**config.mk**
```make
export PLATFORM = asap7
export DESIGN_NAME = up_down_counter
export DESIGN_NICKNAME = d
export VERILOG_FILES = /design/src/rtl/up_down_counter_pkg.sv /design/src/rtl/up_down_counter_next.sv /design/src/rtl/up_down_counter.sv
export SDC_FILE = /design/constraint.sdc
export NUM_CORES = 1
export LEC_CHECK = 0
export ABC_CLOCK_PERIOD_IN_PS = 270
export BUFFER_PORTS_ARGS = -buffer_cell BUFx2_ASAP7_75t_R
export CAP_MARGIN = 20
export CORE_AREA = 0.5 0.5 4.6 4.8
export CORNER = TC
export DETAILED_ROUTE_END_ITERATION = 10
export DIE_AREA = 0 0 5.1 5.3
export GPL_TIMING_DRIVEN = 1
export PLACE_DENSITY = 0.5
export SLEW_MARGIN = 30
export SYNTH_ARGS = -nofsm -noshare
export SYNTH_HDL_FRONTEND = slang
export SYNTH_SLANG_ARGS = --single-unit
```
**constraint.sdc**
```tcl
# times in ps, capacitances in fF
create_clock -name clk -period 270 [get_ports clk]
set_clock_uncertainty 20 [all_clocks]
set_input_delay 27 -clock clk [delete_from_list [all_inputs] [get_ports clk]]
set_output_delay 27 -clock clk [all_outputs]
set_load 2 [all_outputs]
```
**src/rtl/up_down_counter_pkg.sv**
```systemverilog
// Shared constants and next-value helper for up_down_counter.
// Build option: define UP_DOWN_COUNTER_SATURATE_EN to saturate at the ends instead of wrapping.
package up_down_counter_pkg;

  localparam int DEFAULT_WIDTH = 4;

  localparam logic DIR_UP   = 1'b1;
  localparam logic DIR_DOWN = 1'b0;

`ifdef UP_DOWN_COUNTER_SATURATE_EN
  localparam bit SATURATE = 1'b1;
`else
  localparam bit SATURATE = 1'b0;
`endif

  // All-ones value for a counter of the given width (1..32).
  function automatic logic [31:0] max_value(input int unsigned width);
    logic [63:0] one_hot;
    one_hot = 64'd1 << width;
    return 32'(one_hot - 64'd1);
  endfunction

  // Values are carried zero-extended to 32 bits so one helper serves every WIDTH.
  function automatic logic [31:0] next_count(
    input logic [31:0] cur,
    input logic        up,
    input logic        en,
    input int unsigned width,
    input bit          sat
  );
    logic [31:0] top;
    logic [31:0] nxt;
    top = max_value(width);
    nxt = cur;
    if (en) begin
      if (up == DIR_UP) begin
        if (sat && (cur == top)) nxt = cur;
        else                     nxt = (cur + 32'd1) & top;
      end else begin
        if (sat && (cur == 32'd0)) nxt = cur;
        else                       nxt = (cur - 32'd1) & top;
      end
    end
    return nxt;
  endfunction

endpackage

```
**src/rtl/up_down_counter_next.sv**
```systemverilog
// Combinational step logic: next count from current count, direction and enable.
// Wrap vs. saturate is selected by UP_DOWN_COUNTER_SATURATE_EN through the package.
module up_down_counter_next
  import up_down_counter_pkg::*;
#(
  parameter int WIDTH = DEFAULT_WIDTH
) (
  input  logic [WIDTH-1:0] count_i,
  input  logic             up_down_i,
  input  logic             enable_i,
  output logic [WIDTH-1:0] count_next_o
);

  logic [31:0] count_ext;
  logic [31:0] next_ext;

  always_comb begin
    count_ext              = '0;
    count_ext[WIDTH-1:0]   = count_i;
    next_ext               = next_count(count_ext, up_down_i, enable_i, WIDTH, SATURATE);
  end

  assign count_next_o = next_ext[WIDTH-1:0];

  // The helper masks to WIDTH, so the upper bits are always zero.
  generate
    if (WIDTH < 32) begin : g_upper
      logic unused_upper;
      assign unused_upper = ^next_ext[31:WIDTH];
    end
  endgenerate

endmodule

```
**src/rtl/up_down_counter.sv**
```systemverilog
// Up/down counter with synchronous reset, parallel load and count enable.
// Build option: UP_DOWN_COUNTER_SATURATE_EN selects saturating instead of wrapping counts.
module up_down_counter
  import up_down_counter_pkg::*;
#(
  parameter int          WIDTH       = DEFAULT_WIDTH,
  parameter logic [31:0] RESET_VALUE = 32'd0
) (
  input  logic             clk,
  input  logic             reset,
  input  logic             enable,
  input  logic             set,
  input  logic [WIDTH-1:0] set_value,
  input  logic             up_down,
  output logic [WIDTH-1:0] count
);

  localparam logic [WIDTH-1:0] RESET_COUNT = RESET_VALUE[WIDTH-1:0];

  logic [WIDTH-1:0] count_q;
  logic [WIDTH-1:0] count_d;
  logic [WIDTH-1:0] step_d;

  up_down_counter_next #(
    .WIDTH (WIDTH)
  ) u_next (
    .count_i      (count_q),
    .up_down_i    (up_down),
    .enable_i     (enable),
    .count_next_o (step_d)
  );

  // Load beats counting; reset beats both and is applied in the register itself.
  always_comb begin
    count_d = step_d;
    if (set) count_d = set_value;
  end

  always_ff @(posedge clk) begin
    if (reset) count_q <= RESET_COUNT;
    else       count_q <= count_d;
  end

  assign count = count_q;

endmodule

```
# Yosys cells after proc, flatten, opt, wreduce, memory -nomap -nowiden
# Cells that the tools add are included.
[totals] ff_bits=4 inputBits=9 out_inout_bits=4 wordCells=7
[op_classes] addsub=2 n_mux=3 n_reduce_logical=1
[ops] op="$mux 4" n=3
[ops] op="$add 4x1->4 const B" n=1
[ops] op="$sub 4x1->4 const B" n=1
[ops] op="$reduce_bool 2->1" n=1

# Longest topological paths before layout
# Gate-level depths: netlist of run 1.
[depth] word_depth=4 depth_mapped=6 ltp_nobuf=6

# Cells and area by module
# Synthesis of run 1 repeated with hierarchy kept, for this count alone.
[hier_totals] cells_unflattened=39 hier_area_um2=4.607
[by_module_without_submodules] mod="up_down_counter" n_inst=1 cells_per_inst=25 area_each_um2=3.003 seq_area_each_um2=1.166
[by_module_without_submodules] mod="up_down_counter_next" n_inst=1 cells_per_inst=14 area_each_um2=1.604 seq_area_each_um2=0.000

# Worst setup path before layout of run 1
# No wires, ideal clock.
[synth_path] path_kind="reg-to-reg" start="register count_q[0], in the netlist count[0]" end="register count_q[2], in the netlist count[2]" setup_time_ps=20.1 arrival_time_ps=210.4 required_time_ps=229.9 path_slack_ps=19.5 stages_incl_launch_ff=7 n_path_buf=0 period_less_slack_ps=250.5 cell_sequence="DFFHQNx1 > INVx2 > FAx1 > XOR2x2 > AND2x2 > XNOR2x1 > OA211x2"
[synth_between] elab_chain_cells=4 elab_cells_between_ends=5 cone_classes="add/sub: 2; mux: 3"
[synth_rtl] item="start, declared" line_no="up_down_counter.sv:20" text="logic [WIDTH-1:0] count_q;"
[synth_rtl] item="start signal, assigned" line_no="up_down_counter.sv:41" text="else count_q <= count_d;"
[synth_rtl] item="$sub 4x1->4 or $add 4x1->4 (tied branches)" line_no="up_down_counter_pkg.sv:41, up_down_counter_pkg.sv:38"
[synth_rtl] item="$mux 4 (*)" line_no="up_down_counter_pkg.sv:36" text="if (up == DIR_UP) begin"
[synth_rtl] item="$mux 4 (*)" line_no="up_down_counter_pkg.sv:35" text="if (en) begin"
[synth_rtl] item="$mux 4 (*)" line_no="up_down_counter.sv:36" text="if (set) count_d = set_value;"
# Every way passes the cells marked *; elsewhere a longest branch is shown, timed or not. The select of a mux whose other input is x is not followed.
# A chain may end at the register's enable or synchronous reset.

# Worst setup path after layout of run 1
# Ends and elaborated chain as after synthesis.

==> results.cfg, run 1 <==
[clocking]
clk_latency_ps = 35
root_buffer = BUFx2
clkTransAtPathRegs_ps = 10
htreeDepth = 1
clk_path_buf_depth = 2
cts_setup_buffers = 0
clock_sinks = 4
cts-buffers-inserted = 3
cts_resized = 0
cts_hold_buf = 0
tritoncts = built

[sta]
tightest_slew_ps = 54.02
setup_viol = 0
finalHoldViolCount = 0
period_share_pct = 91.00
relSlewSlack_pct = 83.12
rsz0062_at_grt = no
finalMaxSlewViolations = 0
fin_setup_tns_ps = 0
fin_crit_ps = 245.7
max_freq_ghz = 4.070

[worst_setup_path]
cpMaxStageDelayCell = DFFHQNx1
cp.arrival_ps = 248
r2r_cells = 6
worst_setup_path_start_kind = flip-flop
crit_path_max_incr_delay_ps = 60
critical_path_class = reg -> reg
critPathMaxFanout = 3
end_kind = flip-flop
critPathRequiredTime_ps = 272
rr_startpoint = count[0]$_SDFFE_PP0P_
reg2reg_slack_ps = 24
path_cells = INVx2 -> FAx1 -> XOR2x2 -> AND2x2 -> XNOR2x1 -> OA211x2
r2r_end = count[2]$_SDFFE_PP0P_

[global_routing]
grt_use_total_pct = 4.287
grt_pass1_vias = 346
grt_pass1_wl_um = 125
grt-ovfl-total = 0
grt_max_degree = 7

[synthesis]
avgSynthCellArea_um2 = 0.1239
synth_top_area_cell = DFFHQNx1
synth.area.top_cells = DFFHQNx1 (28%), AND2x2 (8.3%), AO211x2 (5.5%)
seq_area_frac_synth_pct = 27.68
synth_top_area_share_pct = 27.68
synth_fp_nets = 44
ys_ff_latch = 4
yosys_warnings = 1
synth_common_cells = AND2x2 (4), DFFHQNx1 (4), INVx1 (3), INVx2 (3)
ys.flop_type = DFFHQNx1
synth.distinct_cells = 18
synthArstFlopShare_pct = 0
syn_inst = 34
synth_area_um2 = 4.214

[power]
p_sw_share_pct = 29.06
p_per_area_nw_per_um2 = 9335
combinationalPowerShare_pct = 31.3
p_int_w = 0.00004093
p_clk_share_pct = 31.5
p_switching_w = 0.00001677
peakVddDrop_mv = 1.444
power_w = 0.00005771
p_leak_nw = 4.374
seq_power_share_pct = 37.2

[worst_hold_path]
hp-class = in -> reg
min-delay-start = set_value[1]
min_to = count[1]$_SDFFE_PP0P_
hold_depth = 3

[routing]
vias = 339
drcViolationCount = 0
drt_iter0_drc = 3
wl_per_cell_um = 0.9241
vias_per_cell = 4.291
first_pass_iters = 2
postRouteAntennaNets = 0
wirelength_um = 73

[placed_design]
portBuffers = 12
place_congestion = 0.4726
place_hpwl_um = 60.60

[status]
outcome = completed

[die]
rows = 15
fp.dieH_um = 5.300
core_um2 = 16.40
dieArea_um2 = 27.03
die_w_um = 5.100
ioPinCount = 13
start_util_pct = 25.69

[final_layout]
syn2layout_area_growth_pct = 46.70
utilization_pct = 37.69
largest_reg_flops = 4
multi_input_area_um2 = 2.654
antenna_cells = 0
fillerInstances = 91
seq_area_um2 = 1.166
drive_above_1_share_pct = 59.18
final_nets = 61

[flow_run]
drv_cap = 0
cell type report:
| cell class | instances | area share, % |
|---|---|---|
| clock buffers | 3 | 3.538 |
| multi-input cells | 23 | 42.92 |
| well taps | 30 | 14.15 |
| repair buffers | 12 | 14.15 |
| flip-flops and latches | 4 | 18.87 |
| inverters | 7 | 6.368 |
worst max-delay path by stage:
stage                           from               endpoint  cells past startpoint  slack (ps)
2_1_floorplan  count[0]$_SDFFE_PP0P_  count[2]$_SDFFE_PP0P_                      6          19
3_3_place_gp   count[0]$_SDFFE_PP0P_  count[2]$_SDFFE_PP0P_                      6          19
3_5_place_dp   count[0]$_SDFFE_PP0P_  count[2]$_SDFFE_PP0P_                      6          19
4_1_cts        count[0]$_SDFFE_PP0P_  count[2]$_SDFFE_PP0P_                      6          24
5_1_grt        count[0]$_SDFFE_PP0P_  count[2]$_SDFFE_PP0P_                      6          20
6_report       count[0]$_SDFFE_PP0P_  count[2]$_SDFFE_PP0P_                      6          24
power groups by stage:
stage / clock (W) / combinational [W] / sequential (W)
after floorplan: 0 / 0.0000129 / 0.0000217
after global placement: 0 / 0.0000182 / 0.0000219
after detailed placement: 0 / 0.0000181 / 0.0000218
after CTS: 0.0000183 / 0.0000182 / 0.0000215
after global routing: 0.0000191 / 0.0000189 / 0.0000216
final: 0.0000182 / 0.0000181 / 0.0000215
critical path, delay by kind of cell, from the launching register on:
| kind | cells | cell delay, ps |
|---|---|---|
| buf+inv | 1 | 20 |
| compound gates | 1 | 28 |
| simple gates | 1 | 21 |
| xor+xnor | 2 | 59 |
| fa+ha+maj | 1 | 24 |
| flops | 1 | 60 |
metal layers:
layer,vias up,routed length (um),global-route usage (%)
M5,0,5,3.494
M6,0,0,0
M1,140,-,-
M4,12,7,4.071
M7,-,0,0
M2,165,26,7.293
M3,22,33,6.854
cells by family after synthesis:
family                   share of synthesized area [%]
AND/OR/NAND/NOR                                  28.37
buffers and inverters                            9.343
AO/OA/AOI/OAI                                    17.99
flip-flops                                       27.68
XOR/XNOR                                         11.76
adder cells (fa/ha/maj)                          4.844
cell usage in the layout, fill, tap and decap left out, drive strengths merged:
cell type,n
BUF,15
INV,7
AND2,4
DFFHQN,4
OA211,2
NAND2,2
AO21,2
OR4,2
AND4,2
NOR2,2
XNOR2,2
XOR2,1
OR2,1
AO32,1
AO211,1
FA,1
through the flow:
stage	worst slack, ps	instances	instance area [um^2]	hold slack [ps]
floorplan	19.45	34	4.214	26.40
global placement	18.60	76	5.963	47.77
detailed placement	19.39	76	5.963	48.08
CTS	23.78	79	6.182	10.65
global route	19.98	79	6.182	10.88
finish	24.31	79	6.182	10.69
(Power assumes the default switching activity.)
==> run 2: changes to the inputs <==
--- a/config.mk
+++ b/config.mk
@@ -13,8 +13,10 @@
 export DETAILED_ROUTE_END_ITERATION = 10
 export DIE_AREA = 0 0 5.1 5.3
 export GPL_TIMING_DRIVEN = 1
-export PLACE_DENSITY = 0.5
+export PLACE_DENSITY = 0.52
 export SLEW_MARGIN = 30
 export SYNTH_ARGS = -nofsm -noshare
 export SYNTH_HDL_FRONTEND = slang
+export SYNTH_HIERARCHICAL = 1
+export SYNTH_MINIMUM_KEEP_SIZE = 0
 export SYNTH_SLANG_ARGS = --single-unit
==> run 2 against run 1 <==
First-iteration DRC count shrank 67%. Flip-flop and latch count is the same. Synthesized area rose by 9.3%. Register-to-register slack got worse by 8 ps. Total power grew 4.0%. Global-route usage fell by 0.50 points. Design area up 6.6%. Fmax is 3.0% lower. Critical endpoint is now count[2]$_SDFF_PP0_. Largest power group is now combinational cells.
==> results.cfg, run 2 <==
[routing]
dr_wl_m4_um = 5
vias = 315
wirelength_um = 61
first_pass_iters = 2
drt_iter0_drc = 1
drt-m2-wl_um = 24
wl_per_cell_um = 0.7176
vias_per_cell = 3.706
postRouteAntennaNets = 0
drcViolationCount = 0
dr_wl_m3_um = 25

[clocking]
htreeDepth = 1
root_buffer = BUFx2
clkTransAtPathRegs_ps = 9
cts_setup_buffers = 0
cts_resized = 0
tritoncts = built
clk_latency_ps = 34
clk_path_buf_depth = 2
cts-buffers-inserted = 3
clock_sinks = 4

[power]
p_per_area_nw_per_um2 = 9107
peakVddDrop_mv = 1.618
p_leak_nw = 4.716

[synthesis]
synth.area.top_cells = DFFHQNx1 (25%), NOR2x2 (13%), NAND2x1 (11%)
synth_comb_area_leader = simple AND/OR/NAND/NOR gates
synthArstFlopShare_pct = 0
avgSynthCellArea_um2 = 0.1181
ys.flop_type = DFFHQNx1
synthSimpleGateAreaFrac_pct = 28.80
synth.distinct_cells = 13
synth_compound_area_share_pct = 13.61
synth_area_um2 = 4.607
syn_inst = 39
synth-xor-area-share_pct = 14.24
synth_top_area_share_pct = 25.32
ys_ff_latch = 4
synth_fp_nets = 49
synth_top_area_cell = DFFHQNx1
yosys.cell_count.top_type = INVx1
seq_area_frac_synth_pct = 25.32
yosys_warnings = 33
synth_common_cells = INVx1 (11), NAND2x1 (6), OA21x2 (5)
synth_fa_ha_area_share_pct = 4.430

[die]
rows = 15
fp.dieH_um = 5.300
core_um2 = 16.40
die_w_um = 5.100
start_util_pct = 28.09
ioPinCount = 13
dieArea_um2 = 27.03

[final_layout]
multi_input_area_um2 = 2.814
stdcell_count = 85
seq_area_um2 = 1.166
final_common_cell = BUFx2
final_cell_area_um2 = 6.590
drive_above_1_share_pct = 54.55
fillerInstances = 102
largest_reg_flops = 4
antenna_cells = 0
final_nets = 67
layout_common_cells = BUFx2 (16), INVx1 (11), NAND2x1 (6)
syn2layout_area_growth_pct = 43.05

[sta]
fin_setup_tns_ps = 0
fin_crit_ps = 253.3
period_share_pct = 93.83
finalHoldViolCount = 0
relSlewSlack_pct = 83.62
fin_hold_ws_ps = 10.54
rsz0062_at_grt = no
finalMaxSlewViolations = 0
setup_viol = 0
tightest_slew_ps = 52.42
max_freq_ghz = 3.947

[worst_setup_path]
end_kind = flip-flop
crit_path_max_incr_delay_ps = 47
path_cells = INVx1 -> FAx1 -> XOR2x2 -> NAND2x1 -> XNOR2x2 -> INVx1 -> OA21x2 -> NOR2x2
path_buf_inv = 2
critPathTopFamily = XOR/XNOR gates
critical_path_class = reg -> reg
critPathRequiredTime_ps = 271
critPathMaxFanout = 5
cpMaxStageDelayCell = DFFHQNx1
worst_setup_path_start_kind = flip-flop
path_common_cell = INVx1
cp.arrival_ps = 254

[flow_run]
drv_cap = 0

[global_routing]
grt_use_total_pct = 3.788
grt-ovfl-total = 0
grt_max_degree = 9
grt_pass1_wl_um = 118
grt_pass1_vias = 344

[status]
outcome = completed

[placed_design]
dp.cells = 81
place_area_um2 = 6.299
place_hpwl_um = 53
portBuffers = 12
place_congestion = 0.4722

[worst_hold_path]
hp-class = in -> reg
==> run 2: final timing paths <==
kind	startpoint	end	slack, ps	cells after the start
worst min register to register	count[3]$_SDFF_PP0_	count[3]$_SDFF_PP0_	74	5
worst max register to register	count[0]$_SDFF_PP0_	count[2]$_SDFF_PP0_	17	8
worst max-delay path	count[0]$_SDFF_PP0_	count[2]$_SDFF_PP0_	17	8
worst min-delay path	set_value[0]	count[0]$_SDFF_PP0_	11	4
==> run 2: what timing repair did <==
| action | in CTS | in global routing |
|---|---|---|
| hold buffers | 0 | 1 |
| endpoints found under the setup margin | 0 | 0 |
| hold endpoints to repair | 0 | 3 |
==> run 2: layer usage <==
metal | share of wire, % | vias to the layer above | GRT usage [%]
M1 | - | 143 | -
M2 | 39 | 149 | 7.655
M3 | 41 | 15 | 6.120
M4 | 8.2 | 8 | 1.062
M5 | 8.2 | 0 | 4.160
M6 | 0 | 0 | 0
M7 | 0 | - | 0
==> run 2: kinds of logic after synthesis <==
kind of cell             count (synthesis)
XOR/XNOR                                 4
buffers and inverters                   12
AO/OA/AOI/OAI                            6
flip-flops                               4
adder cells (fa/ha/maj)                  1
AND/OR/NAND/NOR                         12
==> run 2: tightest hold or removal path, delay by kind of cell <==
kind / cells / cell delay, ps
AO/OA/AOI/OAI: 1 / 18
AND/OR/NAND/NOR: 2 / 16
buffers and inverters: 1 / 15
==> run 2: cell type report <==
type | count | share of cell area (%)
Timing Repair Buffer | 14 | 15.71
Multi-Input combinational cell | 23 | 42.70
Sequential cell | 4 | 17.70
Tap cell | 30 | 13.27
Clock buffer | 3 | 3.319
Inverter | 11 | 7.301
==> run 2: power breakdown <==
part	switching, W	total, W	leakage (nW)	internal (W)
combinational	0.0000112	0.0000225	3.61	0.0000112
clock	0.00000663	0.0000178	0.205	0.0000112
sequential	0.000000343	0.0000198	0.905	0.0000194
total	0.0000182	0.0000600	4.72	0.0000418
==> run 2: metrics by stage <==
| stage | worst slack (ps) | utilization [%] | total power, W |
|---|---|---|---|
| after global routing | 5.685 | 40.18 | 0.00006254 |
| after floorplan | 5.347 | - | 0.00003707 |
| after detailed placement | 11.89 | 38.40 | 0.00004243 |
| final | 16.65 | 40.18 | 0.00006001 |
| after CTS | 15.37 | 39.73 | 0.00006019 |
| after global placement | 13.29 | 38.40 | 0.00004241 |
